This run uses the ASAP7 PDK with modified .lib files. The gates' delay, capacitance and power values were changed, so the results differ from those of the original ASAP7. The other PDK files (.lef, .gds, wire RC) are unchanged.

--- config.mk ---
export PLATFORM = asap7
export DESIGN_NAME = flash_loader
export DESIGN_NICKNAME = d
export VERILOG_FILES = /design/src/rtl/flash_loader.sv
export SDC_FILE = /design/constraint.sdc
export NUM_CORES = 1
export LEC_CHECK = 0
export BC_NLDM_LIB_FILES = /design/modified/asap7sc7p5t_AO_RVT_FF_nldm_211120.lib /design/modified/asap7sc7p5t_INVBUF_RVT_FF_nldm_220122.lib /design/modified/asap7sc7p5t_OA_RVT_FF_nldm_211120.lib /design/modified/asap7sc7p5t_SIMPLE_RVT_FF_nldm_211120.lib /design/modified/asap7sc7p5t_SEQ_RVT_FF_nldm_220123.lib
export BUFFER_PORTS_ARGS = -buffer_cell BUFx3_ASAP7_75t_R
export CORE_MARGIN = 0.75
export CORE_UTILIZATION = 58
export CORNER = BC
export DETAILED_ROUTE_END_ITERATION = 8
export GPL_ROUTABILITY_DRIVEN = 0
export PLACE_DENSITY = 0.81
export SYNTH_ARGS = -nofsm -noshare
export SYNTH_HDL_FRONTEND = slang
export SYNTH_SLANG_ARGS = --single-unit
--- constraint.sdc ---
# times in ps, capacitances in fF
create_clock -name I_CLK -period 410 [get_ports I_CLK]
set_input_delay 41 -clock I_CLK [delete_from_list [all_inputs] [get_ports I_CLK]]
set_output_delay 41 -clock I_CLK [all_outputs]
set_load 0.5 [all_outputs]
--- src/rtl/flash_loader.sv ---
// flash_loader: streams an image from SPI flash (READ 0x03, mode 0) to a byte download port.
// Define FLASH_LOADER_HDR_CHECK_EN to reject images whose first bytes are not 4E 45 53 1A.
module flash_loader #(
    parameter int CLK_DIV = 2,
    parameter int TAIL    = 2
) (
    input  logic        I_CLK,
    input  logic        I_RESET_N,
    input  logic        I_START,
    input  logic [23:0] I_FLASH_ADDR,
    input  logic [21:0] I_LENGTH,
    input  logic        I_SPI_MISO,
    output logic        O_SPI_CLK,
    output logic        O_SPI_MOSI,
    output logic        O_SPI_CS_N,
    output logic [7:0]  O_DOWNLOAD_DO,
    output logic        O_DOWNLOAD_WR,
    output logic        O_DOWNLOAD_ON,
    output logic        O_BUSY,
    output logic        O_DONE,
    output logic        O_ERROR
);
`ifdef FLASH_LOADER_HDR_CHECK_EN
    typedef enum logic [2:0] {S_IDLE, S_CMD, S_DATA, S_TAIL, S_FINISH, S_ERR} state_t;
`else
    typedef enum logic [2:0] {S_IDLE, S_CMD, S_DATA, S_TAIL, S_FINISH} state_t;
`endif
    state_t      state_q, state_d;
    logic [3:0]  div_q, div_d;
    logic        sck_q, sck_d, cs_n_q, cs_n_d, rdy_q, rdy_d, wr_q, wr_d;
    logic        on_q, on_d, busy_q, busy_d, done_q, done_d;
    logic [31:0] sr_q, sr_d;
    logic [4:0]  bit_q, bit_d;
    logic [7:0]  rx_q, rx_d, do_q, do_d, tail_q, tail_d;
    logic [21:0] rem_q, rem_d;
    logic        tick, rise, fall;
`ifdef FLASH_LOADER_HDR_CHECK_EN
    logic        err_q, err_d, bad;
    logic [2:0]  idx_q, idx_d;
    logic [7:0]  hdr_b;
    assign hdr_b = idx_q[1:0] == 2'd0 ? 8'h4E : idx_q[1:0] == 2'd1 ? 8'h45 :
                   idx_q[1:0] == 2'd2 ? 8'h53 : 8'h1A;
    assign bad   = !idx_q[2] && rx_q != hdr_b;
`endif

    assign tick = div_q == 4'(CLK_DIV - 1);
    assign rise = (state_q == S_CMD || state_q == S_DATA) && tick && !sck_q;
    assign fall = (state_q == S_CMD || state_q == S_DATA) && tick && sck_q;

    always_comb begin
        state_d = state_q;
        div_d   = div_q;
        sck_d   = sck_q;
        cs_n_d  = cs_n_q;
        sr_d    = sr_q;
        bit_d   = bit_q;
        rx_d    = rx_q;
        rdy_d   = 1'b0;
        rem_d   = rem_q;
        tail_d  = tail_q;
        do_d    = do_q;
        wr_d    = 1'b0;
        on_d    = on_q;
        busy_d  = busy_q;
        done_d  = done_q;
`ifdef FLASH_LOADER_HDR_CHECK_EN
        err_d   = err_q;
        idx_d   = idx_q;
`endif
        if (state_q == S_CMD || state_q == S_DATA) begin
            div_d = tick ? 4'd0 : div_q + 4'd1;
            sck_d = tick ? ~sck_q : sck_q;
            if (rise) begin
                rx_d  = {rx_q[6:0], I_SPI_MISO};
                bit_d = bit_q + 5'd1;
            end
            // zero-fill makes MOSI fall to 0 on the SCK fall after the last address bit
            if (fall)
                sr_d = {sr_q[30:0], 1'b0};
        end
        case (state_q)
            S_IDLE: if (I_START && I_LENGTH != '0) begin
                state_d = S_CMD;
                busy_d  = 1'b1;
                on_d    = 1'b1;
                cs_n_d  = 1'b0;
                done_d  = 1'b0;
                sr_d    = {8'h03, I_FLASH_ADDR};
                rem_d   = I_LENGTH;
                div_d   = 4'd0;
                sck_d   = 1'b0;
                bit_d   = 5'd0;
`ifdef FLASH_LOADER_HDR_CHECK_EN
                err_d   = 1'b0;
                idx_d   = 3'd0;
`endif
            end
            S_CMD: if (rise && bit_q == 5'd31)
                state_d = S_DATA;
            S_DATA: begin
                if (rise && bit_q[2:0] == 3'd7)
                    rdy_d = 1'b1;
`ifdef FLASH_LOADER_HDR_CHECK_EN
                if (rdy_q && bad) begin
                    state_d = S_ERR;
                    sck_d   = 1'b0;
                end else
`endif
                if (rdy_q) begin
                    do_d  = rx_q;
                    wr_d  = 1'b1;
                    rem_d = rem_q - 22'd1;
`ifdef FLASH_LOADER_HDR_CHECK_EN
                    idx_d = idx_q + {2'b0, ~idx_q[2]};
`endif
                    // last byte: park SCK low now so CS_N can rise on the following edge
                    if (rem_q == 22'd1) begin
                        state_d = S_TAIL;
                        sck_d   = 1'b0;
                        tail_d  = 8'(TAIL);
                    end
                end
            end
            S_TAIL: begin
                cs_n_d = 1'b1;
                if (tail_q <= 8'd1) begin
                    on_d    = 1'b0;
                    busy_d  = 1'b0;
                    done_d  = 1'b1;
                    state_d = S_FINISH;
                end else
                    tail_d = tail_q - 8'd1;
            end
            S_FINISH: state_d = S_IDLE;
`ifdef FLASH_LOADER_HDR_CHECK_EN
            S_ERR: begin
                cs_n_d = 1'b1;
                if (cs_n_q) begin
                    on_d    = 1'b0;
                    busy_d  = 1'b0;
                    err_d   = 1'b1;
                    state_d = S_IDLE;
                end
            end
`endif
            default: state_d = S_IDLE;
        endcase
    end

    always_ff @(posedge I_CLK or negedge I_RESET_N) begin
        if (!I_RESET_N) begin
            state_q <= S_IDLE;
            div_q   <= 4'd0;
            sck_q   <= 1'b0;
            cs_n_q  <= 1'b1;
            sr_q    <= 32'd0;
            bit_q   <= 5'd0;
            rx_q    <= 8'd0;
            rdy_q   <= 1'b0;
            rem_q   <= 22'd0;
            tail_q  <= 8'd0;
            do_q    <= 8'd0;
            wr_q    <= 1'b0;
            on_q    <= 1'b0;
            busy_q  <= 1'b0;
            done_q  <= 1'b0;
`ifdef FLASH_LOADER_HDR_CHECK_EN
            err_q   <= 1'b0;
            idx_q   <= 3'd0;
`endif
        end else begin
            state_q <= state_d;
            div_q   <= div_d;
            sck_q   <= sck_d;
            cs_n_q  <= cs_n_d;
            sr_q    <= sr_d;
            bit_q   <= bit_d;
            rx_q    <= rx_d;
            rdy_q   <= rdy_d;
            rem_q   <= rem_d;
            tail_q  <= tail_d;
            do_q    <= do_d;
            wr_q    <= wr_d;
            on_q    <= on_d;
            busy_q  <= busy_d;
            done_q  <= done_d;
`ifdef FLASH_LOADER_HDR_CHECK_EN
            err_q   <= err_d;
            idx_q   <= idx_d;
`endif
        end
    end

    assign O_SPI_CLK     = sck_q;
    assign O_SPI_MOSI    = sr_q[31];
    assign O_SPI_CS_N    = cs_n_q;
    assign O_DOWNLOAD_DO = do_q;
    assign O_DOWNLOAD_WR = wr_q;
    assign O_DOWNLOAD_ON = on_q;
    assign O_BUSY        = busy_q;
    assign O_DONE        = done_q;
`ifdef FLASH_LOADER_HDR_CHECK_EN
    assign O_ERROR       = err_q;
`else
    assign O_ERROR       = 1'b0;
`endif
endmodule

--- asap7_excerpts/config.mk ---
# From asap7/config.mk (excerpt)
# A value set with ?= is a default, which the design's own settings replace.
export DONT_USE_CELLS          = *x1p*_ASAP7* *xp*_ASAP7*
export DONT_USE_CELLS          += SDF* ICG*
export MIN_ROUTING_LAYER       ?= M2
export MIN_CLK_ROUTING_LAYER   ?= M4
export MAX_ROUTING_LAYER       ?= M7
--- asap7_excerpts/tech.lef ---
# From asap7/lef/asap7_tech_1x_201209.lef (excerpt)
LAYER M2
  TYPE ROUTING ;
  DIRECTION HORIZONTAL ;
  WIDTH 0.018 ;
  PITCH 0.045 0.036 ;
END M2
LAYER M3
  TYPE ROUTING ;
  DIRECTION VERTICAL ;
  PITCH 0.036 ;
  WIDTH 0.018 ;
END M3
LAYER M4
  TYPE ROUTING ;
  DIRECTION HORIZONTAL ;
  PITCH 0.048 ;
  WIDTH 0.024 ;
END M4
LAYER M5
  TYPE ROUTING ;
  DIRECTION VERTICAL ;
  PITCH 0.048 ;
  WIDTH 0.024 ;
END M5
LAYER M6
  TYPE ROUTING ;
  DIRECTION HORIZONTAL ;
  PITCH 0.064 ;
  WIDTH 0.032 ;
END M6
LAYER M7
  TYPE ROUTING ;
  DIRECTION VERTICAL ;
  PITCH 0.064 ;
  WIDTH 0.032 ;
  TYPE ROUTING ;
  DIRECTION VERTICAL ;
END M7
# From asap7/lef/asap7sc7p5t_28_R_1x_220121a.lef (excerpt)
SITE asap7sc7p5t
  CLASS CORE ;
  SIZE 0.054 BY 0.270 ;
END asap7sc7p5t
--- asap7_excerpts/setRC.tcl ---
# From asap7/setRC.tcl (excerpt)
# kohm/um and fF/um, for estimates until the routed wires are extracted.
set_layer_rc -layer M2 -resistance 4.62311E-02 -capacitance 1.84542E-01
set_layer_rc -layer M3 -resistance 3.63251E-02 -capacitance 1.53955E-01
set_layer_rc -layer M4 -resistance 2.03083E-02 -capacitance 1.89434E-01
set_layer_rc -layer M5 -resistance 1.93005E-02 -capacitance 1.71593E-01
set_layer_rc -layer M6 -resistance 1.18619E-02 -capacitance 1.76146E-01
set_layer_rc -layer M7 -resistance 1.25311E-02 -capacitance 1.47030E-01
set_wire_rc -signal -resistance 3.23151E-02 -capacitance 1.73323E-01
set_wire_rc -clock -resistance 5.13971E-02 -capacitance 1.44549E-01
--- asap7_excerpts/modified/cells.lib ---
/* modified .lib: these are not the original PDK's values */
/* Excerpt of the modified library that the flow read. It holds, for a selection of cell families,
   the type with the most instances after synthesis of the first run. It also covers part of the
   worst setup path after synthesis of the first run. Some of that path's arcs have their delay
   table, with only the index points near the path's slews and loads. Where several tables fit an
   arc's edges, the slowest sets its delay; tables that set no delay on this path are left out.
   Further tables are examples, with their first few index points only. Units and nominal
   conditions, the same in each file, are given once. Other cells, attributes and tables are
   omitted. */
/* /design/modified/asap7sc7p5t_AO_RVT_FF_nldm_211120.lib (modified) */
library (asap7sc7p5t_AO_RVT_FF_nldm_211120) {
  delay_model : table_lookup;
  capacitive_load_unit (1,ff);
  leakage_power_unit : "1pW";
  time_unit : "1ps";
  voltage_unit : "1V";
  input_threshold_pct_fall : 50;
  input_threshold_pct_rise : 50;
  nom_voltage : 0.77;
  output_threshold_pct_fall : 50;
  output_threshold_pct_rise : 50;
  slew_lower_threshold_pct_fall : 10;
  slew_lower_threshold_pct_rise : 10;
  slew_upper_threshold_pct_fall : 90;
  slew_upper_threshold_pct_rise : 90;
  lu_table_template (delay_template_7x7_x1) {
    variable_1 : input_net_transition;
    variable_2 : total_output_net_capacitance;
  }
  cell (AO21x1_ASAP7_75t_R) {
    area : 0.08748;
    leakage_power () {
      value : 84.4756;
    }
    pin (Y) {
      direction : output;
      function : "(A1 * A2) + (B)";
    }
    pin (A1) {
      direction : input;
      capacitance : 0.843211;
    }
    pin (A2) {
      direction : input;
      capacitance : 0.862475;
    }
    pin (B) {
      direction : input;
      capacitance : 0.86287;
    }
  }
  cell (AO221x2_ASAP7_75t_R) {
    area : 0.16038;
    pin (Y) {
      direction : output;
      function : "(A1 * A2) + (B1 * B2) + (C)";
      timing () {
        related_pin : "C";
        timing_sense : positive_unate;
        timing_type : combinational;
        when : "(A1 * !A2 * !B1 * !B2)";
        cell_rise (delay_template_7x7_x1) {
          index_1 ("10, 20, 40");
          index_2 ("1.44, 2.88, 5.76");
          values ( \
            "29.1878, 33.3115, 40.5461", \
            "34.2586, 38.3562, 45.4793", \
            "42.3373, 46.5247, 53.7587" \
          );
        }
      }
    }
    pin (A1) {
      direction : input;
      capacitance : 0.712564;
    }
    pin (A2) {
      direction : input;
      capacitance : 0.665623;
    }
    pin (B1) {
      direction : input;
      capacitance : 0.776055;
    }
    pin (B2) {
      direction : input;
      capacitance : 0.730498;
    }
    pin (C) {
      direction : input;
      capacitance : 0.726237;
    }
  }
}
/* /design/modified/asap7sc7p5t_INVBUF_RVT_FF_nldm_220122.lib (modified) */
library (asap7sc7p5t_INVBUF_RVT_FF_nldm_211120) {
  lu_table_template (delay_template_7x7_x1) {
    variable_1 : input_net_transition;
    variable_2 : total_output_net_capacitance;
  }
  power_lut_template (power_template_7x7_x1) {
    variable_1 : input_transition_time;
    variable_2 : total_output_net_capacitance;
  }
  cell (BUFx2_ASAP7_75t_R) {
    area : 0.0729;
    leakage_power () {
      value : 65.2339;
    }
    pin (Y) {
      direction : output;
      function : "A";
    }
    pin (A) {
      direction : input;
      capacitance : 0.807859;
    }
  }
  cell (BUFx3_ASAP7_75t_R) {
    area : 0.08748;
    pin (Y) {
      direction : output;
      function : "A";
      timing () {
        related_pin : "A";
        timing_sense : positive_unate;
        timing_type : combinational;
        cell_fall (delay_template_7x7_x1) {
          index_1 ("5, 10, 20");
          index_2 ("5.76, 11.52");
          values ( \
            "16.9972, 21.9388", \
            "18.6537, 23.5973", \
            "21.8319, 26.7887" \
          );
        }
      }
    }
    pin (A) {
      direction : input;
      capacitance : 0.970918;
    }
  }
  cell (INVx1_ASAP7_75t_R) {
    area : 0.04374;
    leakage_power () {
      value : 24.7883;
    }
    pin (Y) {
      direction : output;
      function : "!A";
      timing () {
        related_pin : "A";
        timing_sense : negative_unate;
        timing_type : combinational;
        cell_rise (delay_template_7x7_x1) {
          index_1 ("5, 10");
          index_2 ("0.72, 1.44");
          values ( \
            "8.28838, 11.4399", \
            "10.647, 14.1236" \
          );
        }
      }
      internal_power () {
        related_pin : "A";
        rise_power (power_template_7x7_x1) {
          index_1 ("5, 10, 20");
          index_2 ("0.72, 1.44");
          values ( \
            "0.135819, 0.139881", \
            "0.130771, 0.133215", \
            "0.132534, 0.133489" \
          );
        }
      }
    }
    pin (A) {
      direction : input;
      capacitance : 0.683716;
    }
  }
}
/* /design/modified/asap7sc7p5t_OA_RVT_FF_nldm_211120.lib (modified) */
library (asap7sc7p5t_OA_RVT_FF_nldm_211120) {
  lu_table_template (delay_template_7x7_x1) {
    variable_1 : input_net_transition;
    variable_2 : total_output_net_capacitance;
  }
  cell (OAI22x1_ASAP7_75t_R) {
    area : 0.1458;
    leakage_power () {
      value : 192.125;
    }
    pin (Y) {
      direction : output;
      function : "(!A1 * !A2) + (!B1 * !B2)";
      timing () {
        related_pin : "A1";
        timing_sense : negative_unate;
        timing_type : combinational;
        cell_rise (delay_template_7x7_x1) {
          index_1 ("5, 10, 20");
          index_2 ("0.72, 1.44");
          values ( \
            "9.12007, 11.557", \
            "10.4669, 12.8967", \
            "12.4383, 15.3104" \
          );
        }
      }
    }
    pin (A1) {
      direction : input;
      capacitance : 1.3174;
    }
    pin (A2) {
      direction : input;
      capacitance : 1.46871;
    }
    pin (B1) {
      direction : input;
      capacitance : 1.21483;
    }
    pin (B2) {
      direction : input;
      capacitance : 1.37419;
    }
  }
}
/* /design/modified/asap7sc7p5t_SIMPLE_RVT_FF_nldm_211120.lib (modified) */
library (asap7sc7p5t_SIMPLE_RVT_FF_nldm_250407) {
  lu_table_template (delay_template_7x7) {
    variable_1 : input_net_transition;
    variable_2 : total_output_net_capacitance;
  }
  power_lut_template (power_template_7x7) {
    variable_1 : input_transition_time;
    variable_2 : total_output_net_capacitance;
  }
  cell (AND2x2_ASAP7_75t_R) {
    area : 0.08748;
    cell_leakage_power : 119.72;
    leakage_power () {
      value : 119.72;
    }
    pin (Y) {
      direction : output;
      function : "(A * B)";
      timing () {
        related_pin : "A";
        timing_sense : positive_unate;
        timing_type : combinational;
        cell_rise (delay_template_7x7) {
          index_1 ("5, 10");
          index_2 ("1.44, 2.88");
          values ( \
            "16.2724, 19.0587", \
            "17.3585, 20.1422" \
          );
        }
      }
    }
    pin (A) {
      direction : input;
      capacitance : 0.605114;
    }
    pin (B) {
      direction : input;
      capacitance : 0.617402;
    }
  }
  cell (NAND2x1_ASAP7_75t_R) {
    area : 0.08748;
    cell_leakage_power : 65.7205;
    leakage_power () {
      value : 65.7205;
    }
    pin (Y) {
      direction : output;
      function : "(!A) + (!B)";
      timing () {
        related_pin : "A";
        timing_sense : negative_unate;
        timing_type : combinational;
        cell_rise (delay_template_7x7) {
          index_1 ("5, 10, 20");
          index_2 ("0.72, 1.44");
          values ( \
            "9.07328, 11.4159", \
            "10.991, 13.3476", \
            "14.3843, 17.1884" \
          );
        }
      }
      internal_power () {
        related_pin : "B";
        rise_power (power_template_7x7) {
          index_1 ("5, 10, 20");
          index_2 ("0.72, 1.44, 2.88");
          values ( \
            "0.256402, 0.28033, 0.302224", \
            "0.233854, 0.254614, 0.278761", \
            "0.225882, 0.238302, 0.254964" \
          );
        }
      }
    }
    pin (A) {
      direction : input;
      capacitance : 1.42425;
    }
    pin (B) {
      direction : input;
      capacitance : 1.42633;
    }
  }
  cell (NOR2x1_ASAP7_75t_R) {
    area : 0.08748;
    cell_leakage_power : 55.0475;
    leakage_power () {
      value : 55.0475;
    }
    pin (Y) {
      direction : output;
      function : "(!A * !B)";
      timing () {
        related_pin : "B";
        timing_sense : negative_unate;
        timing_type : combinational;
        cell_rise (delay_template_7x7) {
          index_1 ("5, 10, 20");
          index_2 ("0.72, 1.44, 2.88");
          values ( \
            "7.10792, 9.4431, 13.9469", \
            "8.74739, 11.2218, 15.7624", \
            "10.8513, 14.164, 19.4784" \
          );
        }
      }
    }
    pin (A) {
      direction : input;
      capacitance : 1.26375;
    }
    pin (B) {
      direction : input;
      capacitance : 1.28086;
    }
  }
  cell (OR3x1_ASAP7_75t_R) {
    area : 0.08748;
    cell_leakage_power : 92.4645;
    leakage_power () {
      value : 92.4645;
    }
    pin (Y) {
      direction : output;
      function : "(A) + (B) + (C)";
    }
    pin (A) {
      direction : input;
      capacitance : 0.712528;
    }
    pin (B) {
      direction : input;
      capacitance : 0.668374;
    }
    pin (C) {
      direction : input;
      capacitance : 0.704432;
    }
  }
  cell (OR4x1_ASAP7_75t_R) {
    area : 0.10206;
    pin (Y) {
      direction : output;
      function : "(A) + (B) + (C) + (D)";
      timing () {
        related_pin : "C";
        timing_sense : positive_unate;
        timing_type : combinational;
        cell_fall (delay_template_7x7) {
          index_1 ("20, 40, 80, 160");
          index_2 ("0.72, 1.44, 2.88");
          values ( \
            "31.2687, 34.5067, 39.829", \
            "34.6307, 37.9911, 43.38", \
            "39.88, 43.3277, 48.8913", \
            "49.1191, 52.7787, 58.5738" \
          );
        }
      }
    }
    pin (A) {
      direction : input;
      capacitance : 0.716054;
    }
    pin (B) {
      direction : input;
      capacitance : 0.668873;
    }
    pin (C) {
      direction : input;
      capacitance : 0.667444;
    }
    pin (D) {
      direction : input;
      capacitance : 0.687183;
    }
  }
  cell (TIEHIx1_ASAP7_75t_R) {
    area : 0.04374;
    cell_leakage_power : 0.812955;
    leakage_power () {
      value : 0.812955;
    }
    pin (H) {
      direction : output;
      function : "1";
    }
  }
  cell (XNOR2x1_ASAP7_75t_R) {
    area : 0.17496;
    pin (Y) {
      direction : output;
      function : "(A * B) + (!A * !B)";
      timing () {
        related_pin : "B";
        timing_sense : positive_unate;
        timing_type : combinational;
        when : "A";
        cell_fall (delay_template_7x7) {
          index_1 ("20, 40, 80");
          index_2 ("1.44, 2.88, 5.76");
          values ( \
            "32.2177, 37.5347, 47.5648", \
            "39.4553, 44.8296, 54.9168", \
            "49.5267, 55.0245, 65.101" \
          );
        }
      }
    }
    pin (A) {
      direction : input;
      capacitance : 2.53864;
    }
    pin (B) {
      direction : input;
      capacitance : 2.56585;
    }
  }
  cell (XNOR2x2_ASAP7_75t_R) {
    area : 0.16038;
    cell_leakage_power : 129.667;
    leakage_power () {
      value : 129.667;
    }
    pin (Y) {
      direction : output;
      function : "(A * B) + (!A * !B)";
    }
    pin (A) {
      direction : input;
      capacitance : 1.63418;
    }
    pin (B) {
      direction : input;
      capacitance : 1.53165;
    }
  }
}
/* /design/modified/asap7sc7p5t_SEQ_RVT_FF_nldm_220123.lib (modified) */
library (asap7sc7p5t_SEQ_RVT_FF_nldm_220123) {
  lu_table_template (delay_template_7x7) {
    variable_1 : input_net_transition;
    variable_2 : total_output_net_capacitance;
  }
  power_lut_template (passive_power_template_7x1) {
    variable_1 : input_transition_time;
  }
  cell (DFFASRHQNx1_ASAP7_75t_R) {
    area : 0.37908;
    leakage_power () {
      value : 284.1;
    }
    pin (QN) {
      direction : output;
      function : "IQN";
      timing () {
        related_pin : "CLK";
        timing_sense : non_unate;
        timing_type : rising_edge;
        cell_fall (delay_template_7x7) {
          index_1 ("5, 10");
          index_2 ("5.76, 11.52");
          values ( \
            "82.3293, 105.012", \
            "84.5704, 107.252" \
          );
        }
      }
    }
    pin (CLK) {
      direction : input;
      capacitance : 0.704413;
      internal_power () {
        when : "(!D * !RESETN * !SETN * !QN)";
        rise_power (passive_power_template_7x1) {
          index_1 ("5, 10");
          values ( \
            "0.27429, 0.270321" \
          );
        }
      }
    }
    pin (D) {
      direction : input;
      capacitance : 0.872801;
    }
    pin (RESETN) {
      direction : input;
      capacitance : 1.12407;
    }
    pin (SETN) {
      direction : input;
      capacitance : 1.63024;
    }
    ff (IQN,IQNN) {
      clear : "!SETN";
      clocked_on : "CLK";
      next_state : "!D";
      preset : "!RESETN";
    }
  }
}
# results with the modified .lib
Use of the excerpt's cells after synthesis of the first run
cells by type
  cell type                      count  area of all instances (um^2)
  DFFASRHQNx1                    96     36.392
  INVx1                          79     3.455
  NAND2x1                        32     2.799
  NOR2x1                         31     2.712
  AND2x2                         26     2.274
  AO21x1                         22     1.925
  BUFx2                          20     1.458
  OAI22x1                        15     2.187
  OR3x1                          12     1.050
  AO221x2                        10     1.604
  OR4x1                          10     1.021
  BUFx3                          6      0.525
  XNOR2x2                        4      0.642
  XNOR2x1                        1      0.175
  TIEHIx1                        1      0.044
  types not in the excerpt (27)  160    19.216
  all cells                      525    77.478

Cell delays on the worst setup path before layout of the first run
No wires, ideal clock.

launch
  path kind = reg2reg
  clock arrival at the launching flip-flop = 0.0 ps

arcs
  cell type    timing arc  transitions   input slew (ps)  load (fF)  arc delay (ps)  output arrival (ps)
  DFFASRHQNx1  CLK -> QN   rise -> fall  0.0              6.49       83.0            83.0
  XNOR2x1      B -> Y      fall -> fall  64.0             3.13       51.8            134.8
  OR4x1        C -> Y      fall -> fall  45.5             0.97       36.5            171.3
  BUFx3        A -> Y      fall -> fall  13.6             8.55       22.2            193.5
  OR2x6        B -> Y      fall -> fall  17.8             3.02       24.3            217.8
  BUFx4f       A -> Y      fall -> fall  10.8             12.72      22.1            239.9
  BUFx4f       A -> Y      fall -> fall  19.6             12.79      24.9            264.8
  NOR2x1       B -> Y      fall -> rise  19.9             0.72       10.8            275.6
  AO221x2      C -> Y      rise -> rise  14.0             0.87       29.6            305.2

at the end point
  arrival = 305.2 ps
  required time = 387.5 ps
  slack = 82.3 ps

# results with the modified .lib
==> results, run 1 <==
- IR analysis of the VDD net gives a maximum drop of 2390 uV.
- The worst-case clock buffer depth is 2.
- The number of global-route vias before repair is 5,005.
- Summing all placed instances gives a cell area of slightly below 90 um^2.
- The flip-flop and latch count after synthesis is 96.
- For this block, wires on M2 add up to 509 um.
- The nature of the critical path endpoint is a flip-flop.
- The routed length on M3 is 728 um.
- The pin slew with the least headroom to its limit is 188 ps.
- The critical path is of the reg -> reg type.
- The design internal power is between 0.2 and 0.3 mW.
- Counting the buffers created by CTS gives 9.
- By count the netlist is led by DFFASRHQNx1_ASAP7_75t_R (96), INVx1_ASAP7_75t_R (79), NAND2x1_ASAP7_75t_R (32).
- The period utilization is 0.960.
- The routed wire length is roughly 1.5 mm.
- The number of sinks driven by the clock tree is 96.
- For this run, the number of Yosys warnings is 1.
- The post-route cell area is roughly 90 um^2.
- The portion of the post-synthesis area used by sequential elements is 0.470.
- The portion of synthesized cell area occupied by the leading cell type is 0.470.
- The clock period could shrink to 394 ps.
- The cell row count is 42.
- Entering global routing, the biggest net connects just over 50 pins.
- Wire segments on M4 add up to roughly 180 um in the final route.
- The share of total power dissipated in sequential elements is 0.429.
- The number of library cell types mapped by synthesis is 42.
- Setup violations remaining at the end of the flow were counted as 0.
- The post-detailed-route count of antenna-violating nets is 0.
- After the last flow step, the layout net total stands at 728.
- The clock slew at the register clock pins of the worst setup and hold paths is 26 ps.
- The finished layout holds between 700 and 800 standard cells, fillers aside.
- The layout filler cell count is 647.
- The total number of H-tree levels is 3.
- The leakage power of the design is roughly 55 nW.
- The die extent in y is approximately 13 um.
- Across every metal layer, demand over resource in global routing totals 0.109.
- The minimum setup slack in the final design is 16.2 ps.
- The floorplan step set the die width to 13.1 um.
- The worst-case reg-to-reg path depth is 5.
- The share of total power dissipated in the clock network is 0.457.
- Timing analysis after detailed placement gives a worst setup slack of 34.9 ps.
- The flow ran to the end, but the final reports show violations.
- The worst pin sits at a relative slew slack of 0.413.
- The max-slew violation total from the final report was 0.
- The number of buffers added on ports is 64.
- In this run the count of I/O pins placed on the die edge is 66.
- Averaged over all synthesized cells, the footprint is 0.148 um^2.
- After detailed routing, the average wire length per cell comes to around 1.9 um.
- The number of violations of the max-capacitance limit is 0.
- For the worst setup path, the data required time is 458 ps.
- The DRC violation count after routing is 0.
- The area growth from synthesis to final layout is 15.9%.
- The summed negative setup slack over all endpoints is 0 ps.
- Hold timing on the final database bottoms out at a slack of -10.0 ps.
- Between clock sinks in the finished design, the worst skew comes to 4.91 ps.
- The share of layout cells above drive strength 1 is 0.245.
- The combinational fraction of design power is 0.114.
- The detailed router finished its first iteration with 159 violations.
- The net switching fraction of the power is 0.415.
- The number of endpoints with negative hold slack in the final report was 3.
- STA puts the critical path data arrival time at between 400 and 500 ps.
- For this run, the detailed router's first-pass iteration total came to 4.
- The final HPWL from detailed placement is 1.05 mm.
- The maximum clock frequency is around 2.5 GHz.
- Setup repair after global routing left no endpoint under its margin.
- Global routing finished with a remaining overflow of 0.
- Along the worst path, the maximum fanout reaches 39.
- The class of the worst hold path is in -> async.
- 0 antenna diodes ended up in the layout.
- The power dissipated by switching net loads is roughly 0.18 mW.
- The total power divided by cell area is slightly below 5000 mW/mm^2.
- Yosys attributes the largest share of cell area to DFFASRHQNx1_ASAP7_75t_R (47%), INVx1_ASAP7_75t_R (4.5%), NAND2x1_ASAP7_75t_R (3.6%).
- STA classifies the critical path startpoint as a flip-flop.
- Synthesis produced about 530 cells.
- The predominant post-synthesis flop cell is DFFASRHQNx1_ASAP7_75t_R.
- The top cell type by total area after synthesis is DFFASRHQNx1_ASAP7_75t_R.
- The cell area after synthesis is ~77 um^2.
- Among all cell types in the netlist, the one instantiated most often is DFFASRHQNx1_ASAP7_75t_R.
- The count of placed standard cells including taps is 746.
- The checks that failed: negative hold slack.
- The TritonCTS clock tree is done.
- The routed via count divided by cell count is ~7.3.
- At the later pin of the worst-skew pair, clock insertion delay measures 56 ps.
- The die covers 170 um^2.
- The count of vias placed by the detailed router is about 5,600.
- For this configuration, the core starts out at a cell density of 0.594.
- The tree is rooted in a BUFx4_ASAP7_75t_R.
- The first-pass GRT wire length is 2.37 mm.
- The floorplan step defined a core boundary enclosing about 130 um^2.
- For this run, asynchronously set or reset flops after synthesis account for 1.00.
## routing by layer
metal,share of wire,GRT usage,up-vias
M4,0.12,0.0285,41
M3,0.50,0.222,428
M2,0.35,0.258,3050
M1,-,-,2039
M7,0,0,-
M5,0.023,0.0278,0
M6,0,0,0
## worst max-delay path, cell delays in order (launching register included)
cell and delay, ps:
DFFASRHQNx1_ASAP7_75t_R 96, XNOR2x1_ASAP7_75t_R 55, OR4x1_ASAP7_75t_R 43, OR2x6_ASAP7_75t_R 44, OA21x2_ASAP7_75t_R 62, AO221x2_ASAP7_75t_R 67
## metrics by stage
stage	power (mW)	utilization
finish	0.442	0.688
global route	0.457	0.688
CTS	0.443	0.687
detailed placement	0.245	0.674
global placement	0.245	0.674
floorplan	0.216	-
## worst paths after layout
path                       slack (ps)   startpoint          to
setup / recovery                   16   state_q[0]    sr_q[10]
min in group I_CLK                  2  I_LENGTH[2]    rem_q[2]
hold / removal                    -10    I_RESET_N    rem_q[4]
setup reg to reg                   16   state_q[0]    sr_q[10]
max in group asynchronous         312    I_RESET_N  O_SPI_CS_N
hold reg to reg                    68       O_DONE      O_DONE
## registers in the layout, summed over array words and instances (netlist names)
signal and cells:
O_BUSY 1, O_DOWNLOAD_WR 1, div_q 4, sr_q 32
bit_q 5, O_SPI_CS_N 1, O_DONE 1, O_DOWNLOAD_DO 8
state_q 3, tail_q 8, rdy_q 1, rem_q 22
O_SPI_CLK 1, rx_q 8
## cells in the final DEF, fill, tap and decap left out, types with 14 or more instances in the layout
master / n
AOI21x1_ASAP7_75t_R: 15
AO221x1_ASAP7_75t_R: 14
OAI22x1_ASAP7_75t_R: 15
TIEHIx1_ASAP7_75t_R: 96
DFFASRHQNx1_ASAP7_75t_R: 96
AND4x1_ASAP7_75t_R: 15
BUFx3_ASAP7_75t_R: 72
AND3x1_ASAP7_75t_R: 21
AND2x2_ASAP7_75t_R: 26
NAND2x1_ASAP7_75t_R: 32
AO21x1_ASAP7_75t_R: 22
NOR2x1_ASAP7_75t_R: 31
INVx1_ASAP7_75t_R: 81
OA21x2_ASAP7_75t_R: 15
## power groups by stage
| stage | clock network, mW | registers (mW) | logic (mW) |
|---|---|---|---|
| finish | 0.202 | 0.190 | 0.0504 |
| global route | 0.214 | 0.190 | 0.0532 |
| CTS | 0.204 | 0.190 | 0.0496 |
| detailed placement | 0 | 0.196 | 0.0490 |
| global placement | 0 | 0.196 | 0.0488 |
| floorplan | 0 | 0.195 | 0.0207 |
## cells by family after synthesis
family | share of synthesized area
other | 0.00113
AOI/OAI and AO/OA | 0.234
and+or+nand+nor | 0.198
xor gates and xnor gates | 0.0167
buffers and inverters | 0.0796
DFF | 0.470
## area by class of cell
cell class / instances / area (um^2) / area share
clock inverter: 6 / 0.627 / 0.00698
timing repair buffer: 78 / 6.81 / 0.0758
inverter: 80 / 3.51 / 0.0391
tap: 84 / 2.45 / 0.0273
sequential: 96 / 36.4 / 0.405
clock buffer: 9 / 0.919 / 0.0102
multi-input combinational: 316 / 34.8 / 0.388
tie: 97 / 4.24 / 0.0473
## timing repair
| item | 4_1_cts | 5_1_grt |
|---|---|---|
| hold buffers | 2 | 3 |
| resized for setup | 0 | 0 |
| setup buffers | 0 | 0 |
| endpoints found under the hold margin | 24 | 3 |
Power figures use the tool's default switching activity.
==> inputs of run 2 (changes only) <==
--- a/config.mk
+++ b/config.mk
@@ -8,11 +8,11 @@
 export BC_NLDM_LIB_FILES = /design/modified/asap7sc7p5t_AO_RVT_FF_nldm_211120.lib /design/modified/asap7sc7p5t_INVBUF_RVT_FF_nldm_220122.lib /design/modified/asap7sc7p5t_OA_RVT_FF_nldm_211120.lib /design/modified/asap7sc7p5t_SIMPLE_RVT_FF_nldm_211120.lib /design/modified/asap7sc7p5t_SEQ_RVT_FF_nldm_220123.lib
 export BUFFER_PORTS_ARGS = -buffer_cell BUFx3_ASAP7_75t_R
 export CORE_MARGIN = 0.75
-export CORE_UTILIZATION = 58
+export CORE_UTILIZATION = 59
 export CORNER = BC
 export DETAILED_ROUTE_END_ITERATION = 8
 export GPL_ROUTABILITY_DRIVEN = 0
-export PLACE_DENSITY = 0.81
+export PLACE_DENSITY = 0.82
 export SYNTH_ARGS = -nofsm -noshare
 export SYNTH_HDL_FRONTEND = slang
 export SYNTH_SLANG_ARGS = --single-unit
# results with the modified .lib
==> run 2 against run 1 <==
The run now ends clean. Clock skew rose by 1.3 ps. First-iteration DRC count rose by 30%. Via count fell by 0.54%. Clock-buffer cell count rose by 1. Non-clock buffer count rose by 2. Sequential share of layout area fell by 0.23 points. Final cell count rose by 0.39%. Die area fell by 1.5%.
==> results, run 2 (synthesis gave the netlist of run 1 again) <==
- The highest fanout seen on the critical path was 39 (unchanged).
- The TritonCTS clock tree is done (unchanged).
- The pin slew with the least headroom to its limit is 191 ps (was 188 ps).
- Top flop regs: sr_q: 32 flops, rem_q: 22 flops (unchanged).
- The violation count after the first detailed-route iteration is 207 (was 159).
- The summed negative setup slack over all endpoints is 0 ps (unchanged).
- The first-pass detailed-route iteration total is 4 (unchanged).
- The global-route usage over all layers is 0.109 (about the same).
- The kind of start point of the critical path is a flip-flop (unchanged).
- The post-cts resize count was 0 (unchanged).
- The worst-case clock buffer depth was 2 (unchanged).
- The clock slew at the register clock pins of the worst setup and hold paths is 27 ps (was 26 ps).
- The number of flip-flops under the largest register name is 32 (unchanged).
- The layout filler cell count is 643 (was 647).
- The final HPWL from detailed placement is 1.03 mm (was 1.05 mm).
- The worst hold path depth is 3.
- The peak supply drop is 2850 uV (was 2390 uV).
- The x dimension of the die is 13.0 um (was 13.1 um).
- The worst hold margin is 1.37 ps (was -10.0 ps).
- The headroom to the max-slew limit is 0.402 (was 0.413).
- The post-route non-filler standard cell count is 769 (was 766).
- The overall power consumption is 0.472 mW (was 0.442 mW).
- The period utilization is 0.925 (was 0.960).
- The share of layout cells above drive strength 1 was 0.248 (was 0.245).
- The leakage power of the design was 55.4 nW (was 55.1 nW).
- The final layout net count is 730 (was 728).
- The setup slack at placement was 35.7 ps (was 34.9 ps).
- The arrival time at the worst endpoint was 427 ps (was 441 ps).
- The DRC violation count after routing is 0 (unchanged).
- The final-report setup violation count is 0 (unchanged).
- The die extent in y is 13.0 um (was 13.1 um).
- Leading cell types in the layout, fill and taps excluded: DFFASRHQNx1_ASAP7_75t_R (96), TIEHIx1_ASAP7_75t_R (96), INVx1_ASAP7_75t_R (81), BUFx3_ASAP7_75t_R (72), NAND2x1_ASAP7_75t_R (32) (unchanged).
- The minimum setup slack in the final design is 30.9 ps (was 16.2 ps).
- The class of the worst hold path is in -> reg (was in -> async).
- RSZ-0062 raised after global routing: false (unchanged).
- The logic depth of the worst setup path including buffers came to 5 (unchanged).
- The CTS root buffer is BUFx4_ASAP7_75t_R (unchanged).
- The maximum clock frequency is 2.64 GHz (was 2.54 GHz).
- The count of vias placed by the detailed router came to 5,528 (was 5,558).
- The max-slew violation total from the final report is 0 (unchanged).
- The worst path required time came to 458 ps (about the same).
- The starting utilization of the core area is 0.597 (was 0.594).
- The post-detailed-route count of antenna-violating nets was 0 (unchanged).
- The routed via count divided by cell count came to 7.19 (was 7.26).
- The area growth from synthesis to final layout is 16.5% (was 15.9%).
- The largest delay contributor family on the critical path is compound AO/OA/AOI/OAI gates (unchanged).
- The number of buffers added on ports is 64 (unchanged).
- The register ranked first by flip-flop count is sr_q (unchanged).
- The latest clock arrival within the worst-skew pair was 57 ps (was 56 ps).
- The critical path buffer and inverter count is 0 (unchanged).
- The first-pass GRT wire length came to 2.37 mm (about the same).
- The largest net degree at the start of global routing is 55 (was 51).
- The number of ports placed on the die boundary is 66 (unchanged).
- The number of buffers inserted by post-CTS setup repair is 0 (unchanged).
- The kind of critical path is reg -> reg (unchanged).
- The nature of the critical path endpoint was a flip-flop (unchanged).
- The total power divided by cell area is 5220 mW/mm^2 (was 4920 mW/mm^2).
- The largest incremental delay on the critical path is 95 ps (was 96 ps).
- The area enclosed by the die boundary is 168 um^2 (was 170 um^2).
- Run status: complete, no violations (was finished, violations left).
- The post-detailed-route wirelength per cell is 1.89 um (was 1.90 um).
- The number of violations of the max-capacitance limit is 0 (unchanged).
- The number of sinks driven by the clock tree is 96 (unchanged).
- The cell with the largest stage delay on the worst path is DFFASRHQNx1_ASAP7_75t_R (unchanged).
- The worst-case reg-to-reg path depth came to 5 (unchanged).
- The antenna diode count is 0 (unchanged).
- The aggregate global routing overflow is 0 (unchanged).
- The number of clock buffers inserted by TritonCTS is 9 (unchanged).
- The total number of H-tree levels came to 3 (unchanged).
- The cell row count was 42 (unchanged).
- The routed wire length was 1.46 mm (was 1.45 mm).
- The number of endpoints with negative hold slack in the final report was 0 (was 3).
- The count of placed standard cells including taps is 746 (unchanged).
- The worst setup skew after layout is 6.21 ps (was 4.91 ps).
- The number of global-route vias before repair is 5,145 (was 5,005).
- The final critical delay including setup and external delays came to 379 ps (was 394 ps).
- Chain of cells forming the critical path: XNOR2x1, OR4x1, OR2x6, OA21x2, AO221x2 (unchanged).
- The core area came to 130 um^2 (about the same).
## run 2: changes by cell type in the layout (fill, tap and decap cells not counted)
| cell | before | now |
|---|---|---|
| BUFx2_ASAP7_75t_R | 5 | 7 |
| INVx4_ASAP7_75t_R | 0 | 2 |
| BUFx16f_ASAP7_75t_R | 0 | 1 |
| INVx2_ASAP7_75t_R | 3 | 2 |
| INVx3_ASAP7_75t_R | 1 | 0 |
## run 2: worst register-to-register path: stages (launching register included)
cell and delay (ps):
DFFASRHQNx1_ASAP7_75t_R 95, XNOR2x1_ASAP7_75t_R 55, OR4x1_ASAP7_75t_R 43, OR2x6_ASAP7_75t_R 44, OA21x2_ASAP7_75t_R 61, AO221x2_ASAP7_75t_R 73
## run 2: timing repair
action                     4_1_cts  5_1_grt
setup endpoints to repair        0        0
hold endpoints to repair         9        2
hold buffers                     5        2
## run 2: where the power goes
group / internal (mW) / switching [mW]
Clock: 0.0740 / 0.157
Combinational: 0.0184 / 0.0322
Sequential: 0.187 / 0.00273
Total: 0.279 / 0.192
## run 2: per-layer routing
layer | track usage | share of wire | wire length (um)
M7 | 0 | 0 | 0
M5 | 0.0337 | 0.030 | 44
M4 | 0.0200 | 0.12 | 169
M6 | 0 | 0 | 0
M2 | 0.258 | 0.35 | 509
M3 | 0.224 | 0.50 | 732
## run 2: final timing paths
kind                                   from  slack, ps            end
min in group asynchronous         I_RESET_N          2  O_DOWNLOAD_WR
worst min-delay path            I_LENGTH[4]          1       rem_q[4]
worst min register to register       O_DONE         69         O_DONE
worst max-delay path             state_q[0]         31        sr_q[4]
worst max register to register   state_q[0]         31        sr_q[4]
max in group asynchronous         I_RESET_N        299     O_SPI_CS_N
## run 2: metrics by stage
stage	area, um^2	util
after global routing	90.3	0.696
after CTS	90.1	0.694
final	90.3	0.696
after detailed placement	87.9	0.677
after global placement	87.9	0.677
after floorplan	81.6	-
## run 2: layout make-up
class	instances	area (um^2)	area share
Sequential cell	96	36.4	0.403
Multi-Input combinational cell	316	34.8	0.386
Timing Repair Buffer	80	6.95	0.0770
Tie cell	97	4.24	0.0470
Inverter	80	3.51	0.0389
Tap cell	84	2.45	0.0271
Clock buffer	10	1.24	0.0137
Clock inverter	6	0.671	0.00743
==> inputs of run 3 (changes only) <==
--- a/config.mk
+++ b/config.mk
@@ -13,6 +13,7 @@
 export DETAILED_ROUTE_END_ITERATION = 8
 export GPL_ROUTABILITY_DRIVEN = 0
 export PLACE_DENSITY = 0.82
+export REMOVE_ABC_BUFFERS = 1
 export SYNTH_ARGS = -nofsm -noshare
 export SYNTH_HDL_FRONTEND = slang
 export SYNTH_SLANG_ARGS = --single-unit
# results with the modified .lib
==> run 3 against run 2 <==
Via count rose by 3.1%. Utilization increased by 1.5 points. Non-clock buffer count is 15 higher. Clock power up 18%. Combinational power grew 7.1%. Final cell count up 2.1%. Clock skew fell by 1.1 ps. Highest routed layer unchanged.
==> results, run 3 (synthesis gave the netlist of run 1 again) <==
- Run status: complete, no violations (unchanged).
- Leading cell types in the layout, fill and taps excluded: DFFASRHQNx1_ASAP7_75t_R (96), TIEHIx1_ASAP7_75t_R (96), INVx1_ASAP7_75t_R (79), BUFx3_ASAP7_75t_R (71), NAND2x1_ASAP7_75t_R (32) (was DFFASRHQNx1_ASAP7_75t_R (96), TIEHIx1_ASAP7_75t_R (96), INVx1_ASAP7_75t_R (81), BUFx3_ASAP7_75t_R (72), NAND2x1_ASAP7_75t_R (32)).
- Top flop regs: sr_q: 32 flops, rem_q: 22 flops (unchanged).
- The routed via count divided by cell count is 7.26 (was 7.19).
- The number of sinks driven by the clock tree was 96 (unchanged).
- The post-detailed-route wirelength per cell is 1.86 um (was 1.89 um).
- The number of endpoints with negative hold slack in the final report is 0 (unchanged).
- The wire length the detailed router placed on M2 is 501 um (was 509 um).
- The antenna diode count was 0 (unchanged).
- The net switching fraction of the power is 0.408 (about the same).
- The power dissipated by switching net loads is 0.211 mW (was 0.192 mW).
- The startpoint of the most critical register-to-register path was state_q[2] (was state_q[0]).
- The post-detailed-route count of antenna-violating nets is 0 (unchanged).
- The clock slew at the register clock pins of the worst setup and hold paths is 29 ps (was 27 ps).
- The final critical delay including setup and external delays is 378 ps (was 379 ps).
- The number of global-route vias before repair is 5,316 (was 5,145).
- The highest fanout seen on the critical path is 40 (was 39).
- RSZ-0062 raised after global routing: false (unchanged).
- The violation count after the first detailed-route iteration is 202 (was 207).
- The cell row count is 42 (unchanged).
- The placed cell area came to 87.7 um^2 (was 87.9 um^2).
- The number of violations of the max-capacitance limit came to 0 (unchanged).
- The TritonCTS clock tree is done (unchanged).
- The endpoint of the worst-slack reg-to-reg timing path is sr_q[5] (was sr_q[4]).
- The post-cts resize count was 0 (unchanged).
- The count of placed standard cells including taps came to 744 (was 746).
- The proportion of power drawn by the clock network was 0.528 (was 0.490).
- The multi-input logic area came to 34.9 um^2 (was 34.8 um^2).
- The area growth from synthesis to final layout came to 19.1% (was 16.5%).
- The worst-case reg-to-reg path depth was 5 (unchanged).
- The first-pass GRT wire length was 2.38 mm (was 2.37 mm).
- The minimum setup slack in the final design is 32.1 ps (was 30.9 ps).
- The share of layout cells above drive strength 1 was 0.268 (was 0.248).
- The register ranked first by flip-flop count is sr_q (unchanged).
- The DRC violation count after routing came to 0 (unchanged).
- The global-route usage over all layers was 0.110 (was 0.109).
- The period utilization is 0.922 (was 0.925).
- The arrival time at the worst endpoint was 428 ps (was 427 ps).
- The proportion of power drawn by flip-flops and latches is 0.367 (was 0.402).
- The core area is 130 um^2 (unchanged).
- The x dimension of the die is 13.0 um (unchanged).
- The post-route cell area is 92.3 um^2 (was 90.3 um^2).
- The setup slack of the worst register-to-register path is 32 ps (was 31 ps).
- The worst path required time came to 460 ps (was 458 ps).
- The worst hold path depth came to 2 (was 3).
- The number of buffers added on ports is 64 (unchanged).
- The start point of the worst hold path is I_FLASH_ADDR[23] (was I_LENGTH[4]).
- The die extent in y came to 13.0 um (unchanged).
- The latest clock arrival within the worst-skew pair is 57 ps (about the same).
- The starting utilization of the core area is 0.597 (unchanged).
- The first-pass detailed-route iteration total is 4 (unchanged).
- The number of flip-flops under the largest register name is 32 (unchanged).
- The number of clock buffers inserted by TritonCTS is 9 (unchanged).
- The number of ports placed on the die boundary came to 66 (unchanged).
- The design internal power came to 0.306 mW (was 0.279 mW).
- The length of routed M4 wiring came to 152 um (was 169 um).
- The end point of the most critical hold path is sr_q[23] (was rem_q[4]).
- The area enclosed by the die boundary came to 168 um^2 (unchanged).
- The kind of start point of the critical path was a flip-flop (unchanged).
- The class of the worst hold path is in -> reg (unchanged).
- The leakage power of the design is 56.4 nW (was 55.4 nW).
- The final-report setup violation count came to 0 (unchanged).
- The pin slew with the least headroom to its limit is 163 ps (was 191 ps).
- The final layout net count was 746 (was 730).
- The aggregate global routing overflow was 0 (unchanged).
- The peak supply drop is 3020 uV (was 2850 uV).
- The combinational fraction of design power came to 0.105 (was 0.107).
- The setup slack at placement was 4.92 ps (was 35.7 ps).
- The routed wire length is 1.46 mm (about the same).
- The headroom to the max-slew limit is 0.489 (was 0.402).
- The count of vias placed by the detailed router came to 5,697 (was 5,528).
- The routed length on M3 is 752 um (was 732 um).
- The final HPWL from detailed placement came to 1.01 mm (was 1.03 mm).
- The total power divided by cell area came to 5590 mW/mm^2 (was 5220 mW/mm^2).
- The total number of H-tree levels came to 3 (unchanged).
- The utilization of the core after routing is 0.711 (was 0.696).
- The flip-flop and latch area is 36.4 um^2 (unchanged).
- The post-route non-filler standard cell count came to 785 (was 769).
- The CTS root buffer is BUFx4_ASAP7_75t_R (unchanged).
- The worst hold margin is 3.62 ps (was 1.37 ps).
- The worst-case clock buffer depth is 2 (unchanged).
- The kind of critical path is reg -> reg (unchanged).
- The max-slew violation total from the final report is 0 (unchanged).
- The largest net degree at the start of global routing is 55 (unchanged).
- The layout filler cell count is 630 (was 643).
- The maximum clock frequency is 2.65 GHz (was 2.64 GHz).
- The nature of the critical path endpoint is a flip-flop (unchanged).
- The worst setup skew after layout is 5.10 ps (was 6.21 ps).
==> run 3: cell types whose count changed in the layout (fill, tap and decap cells not counted), sizes merged <==
cell and change:
CKINVDC +2, BUF +16, OA21 +1, INV -3
==> run 3: per-stage QoR <==
stage                     power, mW  TNS [ps]
after global routing          0.531         0
after global placement        0.244         0
after CTS                     0.515         0
after detailed placement      0.245         0
final                         0.516         0
after floorplan               0.216     -1271
==> run 3: critical path: stages (launching register included) <==
cell	delay [ps]
DFFASRHQNx1_ASAP7_75t_R	91
INVx1_ASAP7_75t_R	46
OR4x1_ASAP7_75t_R	66
OR2x6_ASAP7_75t_R	53
OA21x2_ASAP7_75t_R	48
AO221x2_ASAP7_75t_R	55
==> run 3: area by class of cell <==
cell class | count | share of cell area
multi-input combinational | 317 | 0.379
tie | 97 | 0.0460
timing repair buffer | 95 | 0.0871
clock inverter | 5 | 0.0125
clock buffer | 11 | 0.0169
tap | 84 | 0.0265
sequential | 96 | 0.394
inverter | 80 | 0.0381
==> run 3: metal layers <==
layer / vias to the layer above / global-route usage / part of all wire
M4: 65 / 0.0214 / 0.10
M3: 415 / 0.224 / 0.51
M2: 3139 / 0.253 / 0.34
M1: 2078 / - / -
M7: - / 0 / 0
M5: 0 / 0.0436 / 0.038
M6: 0 / 0 / 0
==> run 3: how the worst max path moves through the flow <==
stage | startpoint | endpoint | slack (ps) | cells past startpoint
floorplan | state_q[1] | rem_q[21] | -93 | 4
global placement | state_q[0] | sr_q[9] | 13 | 5
detailed placement | state_q[0] | sr_q[8] | 5 | 5
CTS | state_q[0] | sr_q[5] | 0.5 | 5
global route | state_q[2] | sr_q[7] | 22 | 5
finish | state_q[2] | sr_q[5] | 32 | 5
==> run 3: power groups by stage <==
stage	Combinational (mW)	Sequential, mW	Clock [mW]
2_1_floorplan	0.0204	0.195	0
3_3_place_gp	0.0485	0.196	0
3_5_place_dp	0.0488	0.196	0
4_1_cts	0.0515	0.190	0.274
5_1_grt	0.0572	0.190	0.284
6_report	0.0543	0.190	0.272
==> run 3: timing repair <==
action / 4_1_cts / 5_1_grt
setup endpoints to repair: 0 / 24
setup buffers: 0 / 1
hold buffers: 12 / 11
hold endpoints to repair: 50 / 11
